===== config.mk =====
export PLATFORM = asap7
export DESIGN_NAME = reset_sequencer
export DESIGN_NICKNAME = d
export VERILOG_FILES = /design/src/rtl/reset_sequencer.sv
export SDC_FILE = /design/constraint.sdc
export NUM_CORES = 1
export LEC_CHECK = 0
export BUFFER_PORTS_ARGS = -buffer_cell BUFx2_ASAP7_75t_R
export CAP_MARGIN = 20
export CORE_ASPECT_RATIO = 1.4
export CORE_MARGIN = 2.5
export CORE_UTILIZATION = 25
export CORNER = BC
export CTS_CLUSTER_SIZE = 16
export DETAILED_ROUTE_END_ITERATION = 8
export HOLD_SLACK_MARGIN = 12.0
export PLACE_DENSITY_LB_ADDON = 0.2
export SLEW_MARGIN = 5
export SYNTH_ARGS = -nofsm -noshare
export SYNTH_HDL_FRONTEND = slang
export SYNTH_SLANG_ARGS = --single-unit

===== constraint.sdc =====
# times in ps, capacitances in fF
create_clock -name clk_i -period 150 [get_ports clk_i]
set_input_delay 7.5 -clock clk_i [delete_from_list [all_inputs] [get_ports clk_i]]
set_output_delay 7.5 -clock clk_i [all_outputs]
set_load 0.5 [all_outputs]

===== src/rtl/reset_sequencer.sv =====
// ----------------------------------------------------------------------------
// reset_sequencer
//
// Staged reset release for the memory, bus and CPU domains. All domains are
// held in reset for HOLD_CYCLES edges after the last reset event, then
// released in the order mem -> bus -> cpu with STAGE_GAP edges between
// successive releases. Software-reset and watchdog requests re-run the whole
// sequence. The cause of the last sequence is kept for software readback.
//
// State table
//   state | seq_state_o | meaning
//   HOLD  | 00          | all domains in reset, counting the hold time
//   MEM   | 01          | memory released, bus and cpu still in reset
//   BUS   | 10          | memory and bus released, cpu still in reset
//   RUN   | 11          | all domains released, ready_o high
//
// Ports
//   clk_i           in   PLL output clock, rising edge
//   reset_i         in   SoC-level synchronized reset, sync active-high
//   sw_reset_req_i  in   software reset request (pulse or level)
//   wdt_expire_i    in   watchdog expiry request (pulse or level)
//   rst_mem_o       out  memory-domain reset, active-high
//   rst_bus_o       out  bus/interconnect reset, active-high
//   rst_cpu_o       out  CPU reset, active-high
//   ready_o         out  high only when all domains are released
//   reset_cause_o   out  01 external/PLL, 10 software, 11 watchdog
//   seq_state_o     out  current sequencer state (see table)
// ----------------------------------------------------------------------------
module reset_sequencer #(
  parameter int HOLD_CYCLES = 16,
  parameter int STAGE_GAP   = 4
) (
  input  logic       clk_i,
  input  logic       reset_i,
  input  logic       sw_reset_req_i,
  input  logic       wdt_expire_i,
  output logic       rst_mem_o,
  output logic       rst_bus_o,
  output logic       rst_cpu_o,
  output logic       ready_o,
  output logic [1:0] reset_cause_o,
  output logic [1:0] seq_state_o
);

  localparam int CNT_MAX = (HOLD_CYCLES > STAGE_GAP) ? HOLD_CYCLES : STAGE_GAP;
  localparam int CNT_W   = $clog2(CNT_MAX + 1);

  localparam logic [CNT_W-1:0] HOLD_LAST = CNT_W'(HOLD_CYCLES - 1);
  localparam logic [CNT_W-1:0] GAP_LAST  = CNT_W'(STAGE_GAP - 1);
  localparam logic [CNT_W-1:0] CNT_LIMIT = CNT_W'(CNT_MAX - 1);

  localparam logic [1:0] CAUSE_EXT = 2'b01;
  localparam logic [1:0] CAUSE_SW  = 2'b10;
  localparam logic [1:0] CAUSE_WDT = 2'b11;

  generate
    if (HOLD_CYCLES < 1) begin : g_bad_hold
      $error("reset_sequencer: HOLD_CYCLES must be >= 1");
    end
    if (STAGE_GAP < 1) begin : g_bad_gap
      $error("reset_sequencer: STAGE_GAP must be >= 1");
    end
  endgenerate

  typedef enum logic [1:0] {
    ST_HOLD = 2'b00,
    ST_MEM  = 2'b01,
    ST_BUS  = 2'b10,
    ST_RUN  = 2'b11
  } state_t;

  state_t           state_q, state_nxt;
  logic [CNT_W-1:0] cnt_q, cnt_nxt;
  logic [1:0]       cause_q, cause_nxt;
  logic             req_event;

  assign req_event = sw_reset_req_i | wdt_expire_i;

  // Next-state logic. reset_i is handled in the register process since it
  // overrides everything here. A held request keeps re-entering HOLD with a
  // cleared counter, so the hold time is measured from its last edge.
  always_comb begin
    state_nxt = state_q;
    cnt_nxt   = cnt_q;
    cause_nxt = cause_q;

    if (req_event) begin
      state_nxt = ST_HOLD;
      cnt_nxt   = '0;
      cause_nxt = wdt_expire_i ? CAUSE_WDT : CAUSE_SW;
    end else begin
      unique case (state_q)
        ST_HOLD: begin
          if (cnt_q == HOLD_LAST) begin
            state_nxt = ST_MEM;
            cnt_nxt   = '0;
          end else begin
            cnt_nxt = cnt_q + CNT_W'(1);
          end
        end
        ST_MEM: begin
          if (cnt_q == GAP_LAST) begin
            state_nxt = ST_BUS;
            cnt_nxt   = '0;
          end else begin
            cnt_nxt = cnt_q + CNT_W'(1);
          end
        end
        ST_BUS: begin
          if (cnt_q == GAP_LAST) begin
            state_nxt = ST_RUN;
            cnt_nxt   = '0;
          end else begin
            cnt_nxt = cnt_q + CNT_W'(1);
          end
        end
        ST_RUN: begin
          cnt_nxt = '0;
        end
        default: begin
          state_nxt = ST_HOLD;
          cnt_nxt   = '0;
        end
      endcase
    end
  end

  // State, counter and output registers. The reset outputs are decoded from
  // the next state and registered, so they change at the same edge as the
  // state and never see a combinational path from the inputs.
  always_ff @(posedge clk_i) begin
    if (reset_i) begin
      state_q   <= ST_HOLD;
      cnt_q     <= '0;
      cause_q   <= CAUSE_EXT;
      rst_mem_o <= 1'b1;
      rst_bus_o <= 1'b1;
      rst_cpu_o <= 1'b1;
      ready_o   <= 1'b0;
    end else begin
      state_q   <= state_nxt;
      cnt_q     <= cnt_nxt;
      cause_q   <= cause_nxt;
      rst_mem_o <= (state_nxt == ST_HOLD);
      rst_bus_o <= (state_nxt == ST_HOLD) || (state_nxt == ST_MEM);
      rst_cpu_o <= (state_nxt != ST_RUN);
      ready_o   <= (state_nxt == ST_RUN);
    end
  end

  assign reset_cause_o = cause_q;
  assign seq_state_o   = state_q;

  // The counter only ever counts up to the terminal value of the current
  // stage, so it can never pass the larger of the two terminal counts.
  a_cnt_bound : assert property (@(posedge clk_i) disable iff (reset_i)
                                 cnt_q <= CNT_LIMIT);

endmodule


# Yosys cells after proc, flatten, opt, wreduce, memory -nomap -nowiden
# Index checks and enable logic that the tools add are counted.
# totals
rom_bits	0
register_bits	13
mem_bits_rw	0
latchBits	0
elab_cells	31
output_inout_bits	8
in_bits	4
mem_count	0
# classes
mul	0
add_sub_neg	1
n_mux	9
n_reduce_logical	5
div_mod_pow	0
bitwise_logic	1
n_shift	0
n_eq_ne	8
order_cmp	0
# ops
operator	count
5-bit one-hot mux with 3 select lines	1
5-bit 2-to-1 mux	2
2-bit 2-to-1 mux	4
2-bit equality test, second input constant	3
2-bit one-hot mux with 3 select lines	1
5-bit by 1-bit adder with 5-bit output, second input constant	1
5-bit by 2-bit equality test with 1-bit output, second input constant	1
5-bit by 4-bit equality test with 1-bit output, second input constant	1
2-bit by 1-bit equality test with 1-bit output, second input constant	2
2-bit logical NOT	2
2-bit OR reduction	2
2-bit inequality test, second input constant	1
1-bit logical OR	1
1-bit 2-to-1 mux	1
1-bit bitwise OR	1

# Depth between registers and ports, before layout
# Gate-level depths: netlist (run 1).
# depth
depth_word	6
depth_mapped	5
mapped_depth_nobuf	4

# Worst setup path before layout (run 1)
# No wires, ideal clock.
# synth_timing
kind	flip-flop to flip-flop
start	reg cnt_q[0]
end	reg state_q[0] (netlist: seq_state_o[0])
t_required_ps	134.6
path_stages_with_launch	6
path_slack_ps	-1.7
setup_time_ps	15.4
arrival_ps	136.3
cell_sequence	DFFHQNx1 > BUFx6f > OR4x2 > OR4x1 > AND3x1 > NOR2x1
# synth_between
elab_chain_cells	4
elab_cells_between_ends	7
# synth_lines
item	line	rtl
start: declaration	73	logic [CNT_W-1:0] cnt_q, cnt_nxt;
start signal: assignment	142	cnt_q <= cnt_nxt;
5-bit by 2-bit equality test with 1-bit output / 5-bit by 4-bit equality test with 1-bit output (equally long branches)	102, 110, 94	
2-bit 2-to-1 mux, on equally long branches	110, 102, 94	
2-bit one-hot mux with 3 select lines *	92	unique case (state_q)
2-bit 2-to-1 mux *	87	if (req_event) begin
end signal: assignment	141	state_q <= state_nxt;
end: declaration	72	state_t state_q, state_nxt;
# Mark *: on every way between the ends. The rest lies on a longest branch, timed or not.
# A chain may end at the register's enable or synchronous reset.

# Worst setup path in the final report (run 1)
# layout_timing
start	reg cnt_q[2]
end	reg cnt_q[2]
# layout_between
elab_chain_cells	3
elab_cells_between_ends	6
# layout_lines
item	line
5-bit by 1-bit adder with 5-bit output (tied with other cells)	98, 106, 114
5-bit 2-to-1 mux, on equally long branches	94, 102, 110
5-bit one-hot mux with 3 select lines *	92
# Marked as above.

==> flow_summary.toml, run 1 <==
[global_route]
overflow = 0
grt_pass1_vias = 592
grtUsageTotal_pct = 1.772
grt_pass1_wl_um = 256
grt_max_degree = 8

[worst_setup_path]
required_ps = 182
start_kind = "flop"
cp_max_fo = 4
cp.arrival_ps = 177
critical_path_class = "flop to flop"
cp-end-kind = "flop"

[cells_and_area]
drive_gt1_share_pct = 43.68
areaGrowthSynthToFinish_pct = 42.52
fin_area_um2 = 11.53
diodes = 0
nNetsFinal = 92

[clocking]
cts_buffer_depth = 2
cts_tree = "done"
clk_latency_ps = 31
cts_htree_levels = 1
numCtsBuffers = 3
clkSinkCount = 13
cts_setup_buffers = 0
holdBufCountCts = 7
path_clk_slew_ps = 18
cts_root_buf = "BUFx2"
ctsResizeCount = 0

[sta]
worst_pin_slew_ps = 37.74
fin_skew_ps = 1.710
fin_crit_ps = 145.0
fmax_mhz = 6896
period_share_pct = 96.68
slew_violations = 0
setup_viol = 0
setup_ws_ps = 4.983
relSlewSlack_pct = 88.21
rsz0062_at_grt = "no"
finalHoldViolCount = 0

[yosys]
synth_largest_area_cell = "DFFHQNx1"
synthFlopType = "DFFHQNx1"
synth_area_per_cell_um2 = 0.1349
synth_seq_cells = 13
postSynthCellCount = 60
synth_top_area_share_pct = 46.85
syn_nets = 64
synth_most_common_cell = "DFFHQNx1"
synth_area_um2 = 8.092
synth.area.top_cells = "DFFHQNx1, INVx1, AND3x1, AOI21x1, NAND2x1"
synthArstFlopShare_pct = 0
ys_seq_area_share_pct = 46.85
synthTopCellsByCount = "DFFHQNx1, INVx1, AND3x1, NAND2x1, NOR2x1"
synth_cell_types = 21
synth_warnings = 1

[routing]
remaining_drc_errors = 0
wl_per_cell_um = 1.119
drt-vias-per-instance = 4.156
drt_iter0_drc = 24
antenna_left = 0
drt_first_pass_iters = 2
drt_wl_total_um = 151
vias = 561

[place]
io_buffers = 11
dpl.hpwl_um = 123
dp_slack_ps = 4.301
place_area_um2 = 10.73
globalplace.congestion = 0.4671

[floorplanning]
die_area_um2 = 115.1
ios = 12
start_util_pct = 26.28
rows = 24
die_y_um = 11.73
die_x_um = 9.808
core_um2 = 30.79

[power]
p_leak_nw = 7.320
power_uw = 229.8
irDropWorstVdd_uv = 4713
powerDensity_nw_per_um2 = 19930

[flow_run]
cap_violations = 0

[run_status]
status = "completed"

[worst_hold_path]
min_path_type = "input pin to flop"
-- sequential cells by signal, summed over array words and instances (netlist names) --
| signal | flops |
|---|---|
| cnt_q | 5 |
| rst_cpu_o | 1 |
| reset_cause_o | 2 |
| rst_bus_o | 1 |
| rst_mem_o | 1 |
| ready_o | 1 |
| seq_state_o | 2 |
-- worst max-delay path, stage by stage, from the launching register on --
cell	delay, ps
DFFHQNx1	47
OR4x2	38
OR4x1	30
AND4x1	16
AND4x2	14
-- final cells by class --
cell class / count / area [µm²]
Clock buffer: 4 / 0.2916
Fill cell: 168 / 19.26
Inverter: 11 / 0.4811
Multi-Input combinational cell: 34 / 3.528
Sequential cell: 13 / 3.791
Tap cell: 48 / 1.400
Timing Repair Buffer: 25 / 2.041
-- placed cells by master (no fill, tap or decap) --
cell type / instances
NOR2x1: 4
AND4x2: 2
AND4x1: 1
NOR3x1: 1
AND3x2: 1
OR2x2: 2
XNOR2x2: 1
AND3x1: 4
AOI21x1: 3
OAI21x1: 1
BUFx3: 5
XOR2x2: 1
BUFx2: 22
OR5x1: 2
BUFx6f: 2
OR4x1: 1
INVx1: 11
DFFHQNx1: 13
AO21x1: 1
OR3x1: 3
OA211x2: 1
NAND2x1: 4
OR4x2: 1
-- layer usage --
layer  routed length, µm  vias up  part of all wire (%)  GRT usage [%]
M7                     0        -                     0              0
M6                     0        0                     0              0
M5                     6        0                   4.0         0.8136
M4                    18        8                    12          1.454
M3                    67       18                    44          3.214
M2                    59      283                    39          3.251
M1                     -      252                     -              -
-- where the power goes --
group | internal (mW) | switching, mW | total (mW)
sequential | 0.131 | 0.00130 | 0.133
combinational | 0.00934 | 0.00753 | 0.0169
clock | 0.0355 | 0.0448 | 0.0803
total | 0.176 | 0.0536 | 0.230
-- cells by family after synthesis --
group | synth area share (%)
buffers and inverters | 9.550
DFF | 46.85
xor gates and xnor gates | 3.964
and+or+nand+nor | 31.35
AOI/OAI and AO/OA | 8.288
-- final timing paths --
| path | from | end | slack, ps | depth (start not counted) |
|---|---|---|---|---|
| worst max-delay path | cnt_q[2] | cnt_q[2] | 5 | 4 |
| worst min-delay path | wdt_expire_i | seq_state_o[1] | 13 | 4 |
| worst max register to register | cnt_q[2] | cnt_q[2] | 5 | 4 |
| worst min register to register | seq_state_o[1] | seq_state_o[1] | 46 | 1 |
-- per-stage QoR --
stage / util (%) / setup TNS (ps) / hold slack [ps] / instances
after floorplan: - / -0.5369 / 2.234 / 60
after global placement: 34.85 / 0 / 19.53 / 124
after detailed placement: 34.85 / 0 / 19.73 / 124
after CTS: 37.45 / 0 / 12.80 / 135
after global routing: 37.45 / 0 / 14.28 / 135
final: 37.45 / 0 / 12.91 / 135
(Power assumes the default switching activity.)
==> run 2: changes to the inputs <==
- PLACE_DENSITY_LB_ADDON: 0.2 -> not set
==> flow_summary.toml, run 2 (synthesis gave the netlist of run 1 again) <==
[clocking]
numCtsBuffers = 3
cts_setup_buffers = 0
cts_root_buf = "BUFx2"
cts_buffer_depth = 2
clkSinkCount = 13
path_clk_slew_ps = 17
ctsResizeCount = 0
cts_tree = "done"
clk_latency_ps = 31
cts_htree_levels = 1

[cells_and_area]
largest_reg_flops = 5
final_cell_mix = "BUFx2, DFFHQNx1, INVx1"
areaGrowthSynthToFinish_pct = 40.72
fillers = 160
drive_gt1_share_pct = 43.02
diodes = 0
utilization_pct = 36.98
layout_commonest_cell = "BUFx2"
top_register = "cnt_q"
nNetsFinal = 91

[power]
irDropWorstVdd_uv = 5120
powerDensity_nw_per_um2 = 19980
p_leak_nw = 7.007
power_frac_seq_pct = 58.4
power_frac_comb_pct = 7.5
power.internal_uw = 176.4
power.switching_uw = 51.18
p_sw_share_pct = 22.49
power.share.clock_pct = 34.1
power_uw = 227.6

[routing]
wl_per_cell_um = 1.172
vias = 588
drt-m2-wl_um = 57
drt_iter0_drc = 9
antenna_left = 0
m3WireLength_um = 72
m4RoutedLength_um = 22
drt_first_pass_iters = 2
remaining_drc_errors = 0
drt-vias-per-instance = 4.388
drt_wl_total_um = 157

[floorplanning]
die_y_um = 11.73
rows = 24
start_util_pct = 26.28
ios = 12
die_x_um = 9.808
die_area_um2 = 115.1
core_um2 = 30.79

[global_route]
grt_use_m3_pct = 3.425
m2_usage_pct = 3.093
overflow = 0
global_route.usage.m4_pct = 1.697
grt_pass1_wl_um = 264
grt_pass1_vias = 606
top_usage_layer = "M3"
grt_max_degree = 8
grtUsageTotal_pct = 1.818

[worst_hold_path]
min_path_type = "input pin to flop"

[flow_run]
cap_violations = 0

[worst_setup_path]
critPathLaunch = "cnt_q[0]"
critical_path_class = "flop to flop"
r2r_setup_slack_ps = 4
cp_max_fo = 4
cp-end-kind = "flop"
start_kind = "flop"
worst_r2r_endpoint = "cnt_q[2]"
endpoint = "cnt_q[2]"
cp.arrival_ps = 175
worstReg2RegStart = "cnt_q[0]"
required_ps = 179
worstRegToRegCells = 4

[sta]
fin_crit_ps = 146.0
worst_pin_slew_ps = 37.78
setup_viol = 0
slew_violations = 0
finalHoldViolCount = 0
period_share_pct = 97.32
relSlewSlack_pct = 88.19
fmax_mhz = 6850
fin_skew_ps = 1.731
rsz0062_at_grt = "no"

[place]
globalplace.congestion = 0.4758
io_buffers = 11
dpl.hpwl_um = 128.7

[run_status]
status = "completed"
## run 2: area by class of cell
cell class | instances | area (µm²) | share of cell area, %
multi-input cells | 34 | 3.528 | 30.99
well taps | 48 | 1.400 | 12.29
inverters | 11 | 0.4811 | 4.225
flip-flops and latches | 13 | 3.791 | 33.29
repair buffers | 24 | 1.895 | 16.65
clock buffers | 4 | 0.2916 | 2.561
## run 2: routing by layer
metal,part of all wire [%],vias up
M6,0,0
M5,3.2,0
M4,14,7
M7,0,-
M1,-,250
M2,36,304
M3,46,27
## run 2: through the flow
| stage | setup TNS, ps | area, µm² | setup slack [ps] | hold WS [ps] | cells |
|---|---|---|---|---|---|
| 4_1_cts | 0 | 11.39 | 5.307 | 13.24 | 134 |
| 3_5_place_dp | 0 | 10.59 | 4.066 | 19.52 | 123 |
| 3_3_place_gp | 0 | 10.59 | 4.883 | 18.99 | 123 |
| 6_report | 0 | 11.39 | 4.020 | 13.63 | 134 |
| 5_1_grt | 0 | 11.39 | 1.487 | 13.99 | 134 |
| 2_1_floorplan | -0.5369 | 8.092 | -0.5369 | 2.234 | 60 |
## run 2: worst min-delay path by stage
stage                 startpoint                to  slack, ps  cells after the start
global route        wdt_expire_i    seq_state_o[1]         14                      4
global placement         reset_i  reset_cause_o[1]         19                      2
detailed placement       reset_i  reset_cause_o[1]         20                      2
finish              wdt_expire_i    seq_state_o[1]         14                      4
CTS                 wdt_expire_i    seq_state_o[1]         13                      4
floorplan                reset_i  reset_cause_o[1]          2                      1
## run 2: critical path, cell delays in order (launching register included)
cell      delay [ps]
DFFHQNx1          43
OR4x2             39
OR4x1             30
AND4x1            16
AND4x2            14
## run 2: timing repair
| action | 4_1_cts | 5_1_grt |
|---|---|---|
| endpoints found under the setup margin | 0 | 0 |
| endpoints found under the hold margin | 9 | 0 |
| hold buffers | 7 | 0 |
## run 2: power groups by stage
stage | registers [mW] | logic [mW] | clock network (mW)
6_report | 0.133 | 0.0170 | 0.0777
3_5_place_dp | 0.138 | 0.0131 | 0
4_1_cts | 0.133 | 0.0172 | 0.0796
5_1_grt | 0.133 | 0.0178 | 0.0840
2_1_floorplan | 0.137 | 0.00746 | 0
3_3_place_gp | 0.138 | 0.0131 | 0
